File: src/rtl/transport_rcv.sv
// transport_rcv: parses transport packets, validates framing and checksum, and
// delivers committed 16-bit words with their command through a valid/ready FIFO.
// Optional TRANSPORT_RCV_STATS_EN adds saturating good/bad packet counters.
module transport_rcv #(
    parameter int DEPTH     = 16,
    parameter int MAX_WORDS = 8
) (
    input  logic                     clk,
    input  logic                     reset,
    input  logic                     sending,
    input  logic [7:0]               packetIn,
    output logic [1:0]               cmdOut,
    output logic [15:0]              dataOut,
    output logic                     dataValid,
    input  logic                     dataReady,
    output logic                     pktDone,
    output logic                     pktErr,
    output logic [1:0]               errCode,
    output logic                     busy,
    output logic [$clog2(DEPTH):0]   fifoCount,
    output logic [7:0]               goodCnt,
    output logic [7:0]               badCnt
);
    localparam int AW = $clog2(DEPTH);
    localparam logic [AW:0] ONE  = {{AW{1'b0}}, 1'b1};
    localparam logic [AW:0] FULL = ONE << AW;

    typedef enum logic [2:0] {IDLE, PAY_HI, PAY_LO, CHK, DRAIN} state_t;

    state_t      state;
    logic [17:0] mem [DEPTH];
    logic [AW:0] wr_c, wr_t, rd, free_w;
    logic [1:0]  cmd, h_cmd;
    logic [5:0]  cnt, h_n;
    logic [7:0]  hi, xr;
    logic        hdr_bad, hdr_ovf, pop, trunc;

    assign h_cmd     = packetIn[7:6];
    assign h_n       = packetIn[5:0];
    assign free_w    = FULL - (wr_t - rd);
    assign hdr_bad   = h_cmd == 2'b00 || h_n == '0 || 32'(h_n) > MAX_WORDS;
    assign hdr_ovf   = 32'(free_w) < 32'(h_n);
    assign dataValid = rd != wr_c;
    assign pop       = dataValid & dataReady;
    assign trunc     = !sending && (state inside {PAY_HI, PAY_LO, CHK});
    assign fifoCount = wr_c - rd;
    assign busy      = state != IDLE;
    assign dataOut   = dataValid ? mem[rd[AW-1:0]][15:0] : '0;
    assign cmdOut    = dataValid ? mem[rd[AW-1:0]][17:16] : '0;

    // Tentative words land here; only the commit pointer exposes them to the reader.
    always_ff @(posedge clk)
        if (state == PAY_LO && sending) mem[wr_t[AW-1:0]] <= {cmd, hi, packetIn};

    // Packet parser, pointer management and status pulses.
    always_ff @(posedge clk or negedge reset) begin
        if (!reset) begin
            state   <= IDLE;
            wr_c    <= '0;
            wr_t    <= '0;
            rd      <= '0;
            cmd     <= '0;
            cnt     <= '0;
            hi      <= '0;
            xr      <= '0;
            pktDone <= 1'b0;
            pktErr  <= 1'b0;
            errCode <= 2'b00;
        end else begin
            pktDone <= 1'b0;
            pktErr  <= 1'b0;
            if (pop) rd <= rd + ONE;
            if (trunc) begin
                wr_t    <= wr_c;
                pktErr  <= 1'b1;
                errCode <= 2'b10;
                state   <= IDLE;
            end else begin
                case (state)
                    IDLE: if (sending) begin
                        if (hdr_bad || hdr_ovf) begin
                            pktErr  <= 1'b1;
                            errCode <= hdr_bad ? 2'b01 : 2'b11;
                            state   <= DRAIN;
                        end else begin
                            cmd   <= h_cmd;
                            cnt   <= h_n;
                            xr    <= packetIn;
                            state <= PAY_HI;
                        end
                    end
                    PAY_HI: begin
                        hi    <= packetIn;
                        xr    <= xr ^ packetIn;
                        state <= PAY_LO;
                    end
                    PAY_LO: begin
                        wr_t  <= wr_t + ONE;
                        xr    <= xr ^ packetIn;
                        cnt   <= cnt - 6'd1;
                        state <= cnt == 6'd1 ? CHK : PAY_HI;
                    end
                    CHK: begin
                        if (packetIn == xr) begin
                            wr_c    <= wr_t;
                            pktDone <= 1'b1;
                        end else begin
                            wr_t    <= wr_c;
                            pktErr  <= 1'b1;
                            errCode <= 2'b11;
                        end
                        state <= IDLE;
                    end
                    DRAIN: if (!sending) state <= IDLE;
                    default: state <= IDLE;
                endcase
            end
        end
    end

`ifdef TRANSPORT_RCV_STATS_EN
    // Saturating tallies of committed and rejected packets.
    always_ff @(posedge clk or negedge reset) begin
        if (!reset) begin
            goodCnt <= '0;
            badCnt  <= '0;
        end else begin
            if (pktDone && goodCnt != 8'hFF) goodCnt <= goodCnt + 8'd1;
            if (pktErr && badCnt != 8'hFF) badCnt <= badCnt + 8'd1;
        end
    end
`else
    assign goodCnt = '0;
    assign badCnt  = '0;
`endif
endmodule

File: config.mk
export PLATFORM = asap7
export DESIGN_NAME = transport_rcv
export DESIGN_NICKNAME = d
export VERILOG_FILES = /design/src/rtl/transport_rcv.sv
export SDC_FILE = /design/constraint.sdc
export NUM_CORES = 1
export LEC_CHECK = 0
export BUFFER_PORTS_ARGS = -buffer_cell BUFx2_ASAP7_75t_R
export CAP_MARGIN = 40
export CORE_MARGIN = 1
export CORE_UTILIZATION = 27
export CORNER = TC
export DETAILED_ROUTE_END_ITERATION = 6
export GPL_TIMING_DRIVEN = 0
export SYNTH_ARGS = -nofsm -noshare
export SYNTH_HDL_FRONTEND = slang
export SYNTH_SLANG_ARGS = --single-unit
File: constraint.sdc
# times in ps, capacitances in fF
create_clock -name clk -period 535 [get_ports clk]
set_input_delay 107 -clock clk [delete_from_list [all_inputs] [get_ports clk]]
set_output_delay 107 -clock clk [all_outputs]
set_load 10 [all_outputs]
# Word level (Yosys, flattened, before mapping)

Memory sizes are Yosys's and may differ from the RTL's.
Cells that the tools add are included.

Bits in registers: 46
RAM bits: 288
Input port bits: 12
Word-level logic and storage cells: 93
Memories kept: 1

Memory list:

| name | depth | width | read ports | clocked after memory_dff | write ports | line | text |
|---|---|---|---|---|---|---|---|
| mem  | 16    | 18    | 1          | 0                        | 1           | 31   | `logic [17:0] mem [DEPTH];` |

Add/sub/neg operators: 6
Magnitude comparators: 2
Eq/ne operators: 13
Mux-type cells: 33
Bitwise operators: 4
Reductions and logical operators: 23

Operators by type and width:

| operator                                                                         | number |
|---|---|
| 16-bit two-way mux                                                               | 1 |
| 8-bit two-way mux                                                                | 2 |
| 8-bit case mux with 2 select lines                                               | 1 |
| 4-bit AND reduction                                                              | 4 |
| 2-bit two-way mux                                                                | 7 |
| 3-bit two-way mux                                                                | 4 |
| 6-bit two-way mux                                                                | 2 |
| 3-bit != test (second input constant)                                            | 4 |
| 3-bit case mux with 4 select lines                                               | 1 |
| 6-bit case mux with 2 select lines                                               | 1 |
| 3-bit nonzero test                                                               | 4 |
| 5-bit by 1-bit adder with 5-bit output (second input constant)                   | 2 |
| 5-bit two-way mux                                                                | 2 |
| 5-bit case mux with 2 select lines                                               | 1 |
| 5-bit subtractor                                                                 | 2 |
| 1-bit two-way mux                                                                | 9 |
| 8-bit == test                                                                    | 1 |
| 8-bit XOR                                                                        | 1 |
| 3-bit by 2-bit == test with 1-bit output (second input constant)                 | 2 |
| 6-bit by 1-bit == test with 1-bit output (second input constant)                 | 1 |
| 6-bit by 4-bit greater-than comparator with 1-bit output (second input constant) | 1 |
| 6-bit zero test                                                                  | 1 |
| 5-bit by 6-bit less-than comparator with 1-bit output                            | 1 |
| 2-bit AND reduction                                                              | 3 |
| other kinds (17)                                                                 | 23 |

# Logic depth before layout (Yosys ltp)

Gate-level depths: netlist of run 1.

Depth in word-level cells: 8
Mapped depth: 12
Gate-level depth less buffers: 9

# Least setup slack after synthesis of run 1

Ideal clock, no wire load.

Kind: register -> output
Start: register rd[1]
End: output fifoCount[2]
Arrival time: 418.2 ps
Path slack: 9.8 ps
Cell stages (with the launch flop): 7
Path buffers: 2
Cell sequence: DFFASRHQNx1 -> INVx1 -> BUFx2 -> BUFx2 -> FAx1 -> INVx1 -> FAx1

Longest elaborated chain between the ends: 1

RTL lines:

| element                | line | text |
|---|---|---|
| start, declared        | 32   | `logic [AW:0] wr_c, wr_t, rd, free_w;` |
| start signal, assigned | 72   | `if (pop) rd <= rd + ONE;` |
| 5-bit subtractor       | 46   | `assign fifoCount = wr_c - rd;` |
| end, declared          | 20   | `output logic [$clog2(DEPTH):0] fifoCount,` |

No other way between the ends.

# Final worst setup path of run 1

Start: register rd[1]
End: output dataOut[2]

Longest elaborated chain between the ends: 2
Elaborated cells on any way between the ends: 3
Those cells by class: eq/ne: 1; mux: 1; memory: 1

RTL lines:

| element                                                  | line | text |
|---|---|---|
| memory read 16 x 18 bit or 5-bit != test (tied branches) | -    |  |
| 16-bit two-way mux *                                     | 48   | `assign dataOut = dataValid ? mem[rd[AW-1:0]][15:0] : '0;` |
| end, declared                                            | 13   | `output logic [15:0] dataOut,` |

Mark *: on every way between the ends. The rest lies on a longest branch, timed or not.

==> impl_metrics.yaml, run 1 <==
outcome:
  outcome: "finished, final reports clean"
critical_path:
  start_kind: "register"
  cp.required_ps: 428
  worstSetupPathType: "register to primary output"
  arrival_ps: 419
  crit_path_end_kind: "primary output"
  cp_max_fo: 10
timing:
  worstMarginPinSlew_ps: 243
  hold_slack_ps: 39.1
  slew_viol_final: 0
  fin_crit_ps: 526
  fin_setup_tns_ps: 0
  finClkSkew_ps: 13.9
  hold_violations: 0
  max_slew_margin_pct: 24.2
  finalCritPeriodShare_pct: 98.3
  finalSetupViolCount: 0
  fmax_ghz: 1.90
clock_tree:
  clk_latency_ps: 98
  cts_buffer_depth: 3
  cts_tree: "done"
  hold_buffers: 0
  clkSinkCount: 334
  cts-htree-levels: 1
  path_clk_slew_ps: 19
  cts_root_buf: "BUFx8"
  cts_buffers: 20
power_and_ir_drop:
  switchingPower_mw: 1.20
  power_density_nw_per_um2: 10600
  switching_share_pct: 41.6
  p_int_mw: 1.68
  p_total_mw: 2.88
  p_clk_share_pct: 19.4
  seq_power_share_pct: 28.5
  p_leak_nw: 251
  combPwrFrac_pct: 52.1
  ir_drop_mv: 4.06
min_path:
  hold_path_class: "primary input to register"
logic_synthesis:
  syn_area_um2: 248
  netlist_top_cells_area: "DFFHQNx1, NAND2x1, OA211x2"
  yosysTopAreaCell: "DFFHQNx1"
  syn-instance-count: 1980
  synth_sequential_area_ratio_pct: 40.9
  synth-main-ff-cell: "DFFHQNx1"
  synth.distinct_cells: 36
  avgSynthCellArea_um2: 0.125
  synth_top_area_share_pct: 33.8
  ys_ff_latch: 334
  async_flop_share_pct: 13.8
  synth_warnings: 1
global_route:
  globalRoute.totalOverflow: 0
  grt_max_degree: 47
  gr-usage-all-layers_pct: 7.94
  grt_pass1_vias: 16365
  grt_pass1_wl_um: 10100
die:
  start_util_pct: 27.4
  io_pins: 57
  die_y_um: 32.3
  die_width_um: 32.3
  die-area_um2: 1040
  rows: 111
  core_um2: 906
route:
  antenna_left: 0
  routed-wl-m4_um: 779
  m2Wirelength_um: 2790
  drt_iter0_markers: 502
  drtPass1Iterations: 5
  wl_m3_um: 3440
  avgRoutedWirePerCell_um: 2.98
  vias_per_cell: 7.91
  drc: 0
  wl_um: 7150
  route.vias.total: 18994
place:
  port_buffers: 38
  post-dp-hpwl_um: 5230
  post_dp_cell_area_um2: 262
  dp.cells: 2356
  gp_congestion: 0.602
finish:
  fin_nets: 2127
  fillers: 4057
  register_area_um2: 101
  fin_area_um2: 273
  fin_cells: 2401
  antenna_cells: 0
  area_delta_synth_final_pct: 9.88
  multi_input_area_um2: 123
  drive_above_1_share_pct: 28.6
run:
  cap_violations: 0
-- synth_stat cells, drive strengths merged, types with 4 or more instances --
cell type	n
DFFHQN	288
NAND2	241
AO21	203
INV	197
BUF	194
AND3	186
OA211	154
OA21	106
NOR2	93
AOI21	87
OR3	68
DFFASRHQN	46
AND2	34
XNOR2	17
OAI21	11
XOR2	11
AND4	9
AOI221	8
AO221	7
FA	4
-- path summary, 6_finish.rpt --
| kind | start | end | slack (ps) | cells after the start |
|---|---|---|---|---|
| min | dataReady | rd[0] | 39 | 3 |
| max in group asynchronous | reset | hi[3] | 427 | 1 |
| max | rd[1] | dataOut[2] | 9 | 8 |
| min reg2reg | mem[8][11] | mem[8][11] | 53 | 1 |
| max reg2reg | rd[2] | xr[5] | 43 | 12 |
| min in group asynchronous | reset | cnt[4] | 47 | 1 |
-- worst max-delay path, stage by stage, from the launching register on --
cell and delay, ps:
DFFASRHQNx1 78, BUFx3 34, BUFx3 21, BUFx2 35
OA211x2 39, AO21x1 27, OA211x2 34, OA21x2 26
BUFx3 29
-- metal layers --
| layer | track usage, % | part of all wire, % | vias to the layer above |
|---|---|---|---|
| M1 | - | - | 6806 |
| M2 | 19.4 | 39 | 10676 |
| M3 | 16.2 | 48 | 1403 |
| M4 | 1.78 | 11 | 109 |
| M5 | 1.15 | 2.0 | 0 |
| M6 | 0 | 0 | 0 |
| M7 | 0 | 0 | - |
-- metrics by stage --
stage	worst slack, ps	utilization (%)
detailed placement	23.9	28.9
CTS	0.275	29.9
finish	9.19	30.1
floorplan	9.77	-
global route	-0.639	30.1
global placement	24.2	28.9
-- layout by cell type (no fill, tap or decap), types with 68 or more instances in the layout --
master | Yosys | routed
AO21x1 | 203 | 203
AOI21x1 | 87 | 87
OR3x1 | 68 | 68
OA21x2 | 106 | 106
OA211x2 | 154 | 154
NOR2x1 | 93 | 93
BUFx2 | 177 | 167
DFFHQNx1 | 288 | 288
NAND2x1 | 241 | 241
INVx1 | 195 | 193
AND3x1 | 186 | 186
-- power groups by stage --
stage | sequential (mW) | combinational [mW] | clock, mW
after floorplan | 0.843 | 1.12 | 0
after global placement | 0.849 | 1.40 | 0
after detailed placement | 0.850 | 1.40 | 0
after CTS | 0.823 | 1.45 | 0.558
after global routing | 0.822 | 1.54 | 0.579
final | 0.821 | 1.50 | 0.558
-- area by class of cell --
class / count / share of cell area (%)
multi-input combinational: 1253 / 45.2
sequential: 334 / 37.2
buffer: 194 / 5.92
inverter: 197 / 3.19
tap: 278 / 2.97
clock buffer: 31 / 2.71
timing repair buffer: 49 / 1.56
tie: 62 / 0.995
clock inverter: 3 / 0.209
-- cell families after synthesis --
group / count (synthesis) / share of synthesized area, %
AND/OR/NAND/NOR: 635 / 22.5
adder cells (fa/ha/maj): 4 / 0.329
other: 2 / 0.0353
XOR/XNOR: 28 / 1.82
AO/OA/AOI/OAI: 586 / 25.0
buffers and inverters: 391 / 9.40
flip-flops: 334 / 40.9
-- sequential cells by signal, summed over array words and instances (netlist names), 2 cells and up --
name     cells
cmd          2
wr_t         5
rd           5
mem        288
wr_c         5
xr           8
cnt          6
state        3
hi           8
errCode      2
-- repair_timing --
action,4_1_cts,5_1_grt
setup buffers,4,6
endpoints found under the setup margin,21,20
pin swaps,1,4
cloned,1,0
resized for setup,56,36
Note: power is estimated with default switching activity, not from simulation.
==> run 2: changes to the inputs <==
Settings changed: CORE_MARGIN 1 to unset, RECOVER_POWER set to 50, REMOVE_ABC_BUFFERS set to 1.
==> run 2 against run 1 <==
Net effect: sequential power is 10% higher; die area unchanged; worst hold slack lost 0.43 ps; critical path type unchanged; clock-buffer cell count down 4; non-clock buffer count down 125; largest cell class unchanged; highest routed layer unchanged.
==> impl_metrics.yaml, run 2 (same netlist as run 1, synthesis figures left out) <==
route:
  antenna_left: 0
  routed-wl-m4_um: 487
  wl_m3_um: 3010
  m2Wirelength_um: 2350
  wl_um: 5920
  avgRoutedWirePerCell_um: 2.60
  route.vias.total: 17412
  drc: 0
  vias_per_cell: 7.64
  drtPass1Iterations: 5
  drt_iter0_markers: 461
timing:
  hold_violations: 0
  timing.final.ws_setup_ps: 3.28
  rsz0062_at_grt: "true"
  hold_slack_ps: 38.7
  max_slew_margin_pct: 24.3
  slew_viol_final: 0
  fin_setup_tns_ps: 0
  finClkSkew_ps: 9.94
  worstMarginPinSlew_ps: 242
  finalSetupViolCount: 0
  fin_crit_ps: 532
  finalCritPeriodShare_pct: 99.4
  fmax_ghz: 1.88
finish:
  antenna_cells: 0
  multi_input_area_um2: 123
  fin_nets: 2005
  final_common_cell: "DFFHQNx1"
  area_delta_synth_final_pct: 8.31
  largest_register_ffs: 288
  fin_cells: 2278
  fin_area_um2: 269
  final_util_pct: 29.7
  fillers: 3928
  layout_common_cells: "DFFHQNx1, NAND2x1, AO21x1"
  drive_above_1_share_pct: 24.3
  register_area_um2: 101
die:
  die-area_um2: 1040
  die_y_um: 32.3
  rows: 111
  die_width_um: 32.3
  io_pins: 57
  start_util_pct: 27.4
  core_um2: 906
clock_tree:
  clk_latency_ps: 94
  cts_tree: "done"
  cts_buffer_depth: 3
  path_clk_slew_ps: 16
  cts_buffers: 20
  cts_root_buf: "BUFx8"
  clkSinkCount: 334
  cts-htree-levels: 1
  hold_buffers: 0
place:
  post_dp_cell_area_um2: 255
  port_buffers: 40
  gp_congestion: 0.521
  dp.cells: 2208
  pre_cts_slack_ps: -56.9
  post-dp-hpwl_um: 3770
critical_path:
  r2r_setup_slack_ps: 41
  worstSetupPathType: "register to primary output"
  crit_path_end_kind: "primary output"
  start_kind: "register"
  reg2reg_to: "mem[8][1]"
  cp_max_fo: 7
  reg2reg_from: "state[1]"
  cp.required_ps: 428
  arrival_ps: 425
  ff2ff_path_depth: 8
global_route:
  grt_pass1_wl_um: 8790
  globalRoute.totalOverflow: 0
  grt_max_degree: 47
  gr-usage-all-layers_pct: 6.58
  grt_pass1_vias: 15876
power_and_ir_drop:
  ir_drop_mv: 4.19
  p_total_mw: 2.90
  p_leak_nw: 247
  power_density_nw_per_um2: 10800
run:
  cap_violations: 0
min_path:
  hold_start: "dataReady"
  holdPathStages: 3
  hold_path_class: "primary input to register"
  hold_end: "rd[0]"
outcome:
  outcome: "finished, final reports clean"
[run 2: cell count changes in the layout (fill, tap and decap cells not counted), sizes merged]
cell / change
BUF: -129
CKINVDC: +1
NAND2: +1
INV: +4
[run 2: worst max-delay path: stages, from the launching register on]
cell and delay [ps]:
DFFASRHQNx1 65, BUFx10 31, BUFx12f 19, BUFx12f 18, BUFx12f 21, BUFx12f 19, OA211x2 36, OR3x1 28
OA211x2 36, OA21x2 28, BUFx6f 23
[run 2: per-layer routing]
| layer | track usage, % | vias to the layer above | part of all wire, % |
|---|---|---|---|
| M6 | 0 | 0 | 0 |
| M2 | 15.7 | 9840 | 40 |
| M3 | 14.2 | 946 | 51 |
| M4 | 1.06 | 64 | 8.2 |
| M1 | - | 6562 | - |
| M5 | 0.727 | 0 | 1.1 |
| M7 | 0 | - | 0 |
[run 2: repair_timing]
item                       in CTS  in global routing
gates cloned                    5                  2
setup endpoints to repair      42                 18
setup buffers                  27                  5
hold endpoints to repair        0                  0
resized for setup              74                 22
pin swaps                       6                 10
[run 2: area by class of cell]
cell class	instances	area share [%]
clock buffers	27	2.56
clock inverters	6	0.380
inverters	197	3.31
multi-input cells	1254	45.9
flip-flops and latches	334	37.7
well taps	278	3.02
tie cells	62	1.01
repair buffers	118	5.96
repair inverters	2	0.0759
[run 2: worst max path at each step]
| stage | startpoint | to | slack (ps) | cells past startpoint |
|---|---|---|---|---|
| floorplan | rd[0] | fifoCount[2] | -946 | 5 |
| detailed placement | rd[0] | cnt[0] | -57 | 10 |
| finish | rd[1] | dataOut[4] | 3 | 10 |
| global placement | rd[0] | dataOut[3] | -1300 | 6 |
| global route | rd[1] | dataOut[4] | -9 | 10 |
| CTS | rd[0] | dataOut[11] | 0.9 | 10 |
[run 2: power by group]
| group | total, mW | internal [mW] | leakage [nW] | switching (mW) |
|---|---|---|---|---|
| combinational | 1.45 | 0.676 | 165 | 0.775 |
| sequential | 0.903 | 0.790 | 70.0 | 0.113 |
| clock | 0.545 | 0.274 | 11.4 | 0.271 |
| total | 2.90 | 1.74 | 247 | 1.16 |
==> run 3: changes to the inputs <==
Settings changed: CORE_ASPECT_RATIO set to 1.75, CORE_MARGIN set to 0.75.
==> run 3 against run 2 <==
Net effect: the run now ends with negative setup slack unresolved; routed wire length rose by 4.0%; sequential share of layout area fell by 0.39 points; final cell count rose by 1.3%; via count rose by 0.67%; total power rose by 0.96%; clock-buffer cell count did not move; worst hold slack improved by 2.5 ps; maximum frequency fell by 1.3%; die area fell by 2.7%; critical path type unchanged; highest routed layer unchanged.
==> impl_metrics.yaml, run 3 (same netlist as run 1, synthesis figures left out) <==
route:
  antenna_left: 0
  drt_iter0_markers: 367
  drtPass1Iterations: 4
  wl_um: 6150
  vias_per_cell: 7.60
  drc: 0
  route.vias.total: 17529
  avgRoutedWirePerCell_um: 2.67
clock_tree:
  cts-htree-levels: 1
  clk_latency_ps: 92
  cts_tree: "done"
  cts_buffers: 17
  cts_root_buf: "BUFx8"
  path_clk_slew_ps: 17
  clkSinkCount: 334
  cts_buffer_depth: 3
run:
  cap_violations: 0
timing:
  finClkSkew_ps: 9.86
  fmax_ghz: 1.86
  timing.final.ws_setup_ps: -3.71
  fin_setup_tns_ps: -6.24
  fin_crit_ps: 539
  hold_violations: 0
  max_slew_margin_pct: 18.3
  slew_viol_final: 0
  rsz0062_at_grt: "true"
  finalSetupViolCount: 3
  worstMarginPinSlew_ps: 261
  finalCritPeriodShare_pct: 101
finish:
  fin_area_um2: 272
  drive_above_1_share_pct: 25.2
  largest_register_ffs: 288
  antenna_cells: 0
  area_delta_synth_final_pct: 9.45
  final_common_cell: "DFFHQNx1"
  fin_nets: 2017
  layout_common_cells: "DFFHQNx1, NAND2x1, AO21x1"
  final_util_pct: 29.7
critical_path:
  cp.required_ps: 428
  arrival_ps: 432
  worstSetupPathType: "register to primary output"
  crit_path_end_kind: "primary output"
  cp_max_fo: 6
  start_kind: "register"
place:
  post_dp_cell_area_um2: 255
  port_buffers: 40
  post-dp-hpwl_um: 4030
  gp_congestion: 0.541
power_and_ir_drop:
  p_total_mw: 2.93
  p_leak_nw: 252
  ir_drop_mv: 3.08
  power_density_nw_per_um2: 10800
global_route:
  grt_max_degree: 47
  grt_pass1_wl_um: 9050
  globalRoute.totalOverflow: 0
  grt_pass1_vias: 16053
  gr-usage-all-layers_pct: 7.09
die:
  die-area_um2: 1020
  rows: 148
  io_pins: 57
  die_y_um: 41.6
  core_um2: 915
  start_util_pct: 27.1
  die_width_um: 24.4
outcome:
  outcome: "complete, but fails checks"
  violations: "negative setup slack"
min_path:
  hold_path_class: "primary input to register"
-- run 3: layout make-up --
type	count	area [um^2]
Fill cell	3960	643
Multi-Input combinational cell	1253	124
Sequential cell	334	101
Timing Repair Buffer	133	18.9
Inverter	197	9.03
Tap cell	296	8.63
Clock buffer	27	6.60
Tie cell	62	2.71
Timing Repair inverter	3	0.350
Clock inverter	2	0.219
-- run 3: final timing paths --
path                                end  slack, ps  cells past startpoint   startpoint
setup / recovery           fifoCount[3]         -4                     11        rd[0]
hold / removal                    rd[0]         41                      3    dataReady
setup reg to reg              mem[8][2]         26                     10     state[1]
hold reg to reg             mem[10][13]         53                      1  mem[10][13]
max in group asynchronous         rd[3]        422                      1        reset
min in group asynchronous         hi[1]         54                      1        reset
-- run 3: timing repair --
action                                  CTS  global route
endpoints found under the setup margin   46            20
setup buffers                            27            16
cloned                                    4             7
resized for setup                        93            35
hold buffers                              0             0
pin swaps                                12            23
-- run 3: worst max-delay path, stage by stage, from the launching register on --
cell and delay (ps):
DFFASRHQNx1 64, BUFx10 28, BUFx12f 17, BUFx12f 18, INVx13 9, AND2x4 24
FAx1 20, INVx1 20, FAx1 31, FAx1 55, INVx1 18, BUFx6f 25
-- run 3: stage by stage --
stage | setup WS (ps) | hold WS (ps) | cells
2_1_floorplan | -946 | 52.3 | 1846
3_3_place_gp | -1348 | 53.4 | 2182
3_5_place_dp | -110 | 53.9 | 2226
4_1_cts | -14.4 | 34.7 | 2285
5_1_grt | -26.6 | 35.0 | 2307
6_report | -3.71 | 41.2 | 2307
-- run 3: routing by layer --
layer | up-vias | GRT usage [%] | wire, um | share of wire [%]
M1 | 6585 | - | - | -
M2 | 10020 | 14.7 | 2130 | 35
M3 | 861 | 16.9 | 3470 | 56
M4 | 63 | 0.794 | 417 | 6.8
M5 | 0 | 1.41 | 135 | 2.2
M6 | 0 | 0 | 0 | 0
M7 | - | 0 | 0 | 0
-- run 3: where the power goes --
| part | internal [mW] | leakage, nW | total (mW) | switching [mW] |
|---|---|---|---|---|
| Clock | 0.259 | 10.4 | 0.516 | 0.256 |
| Combinational | 0.710 | 171 | 1.51 | 0.803 |
| Sequential | 0.788 | 70.0 | 0.899 | 0.111 |
| Total | 1.76 | 252 | 2.93 | 1.17 |
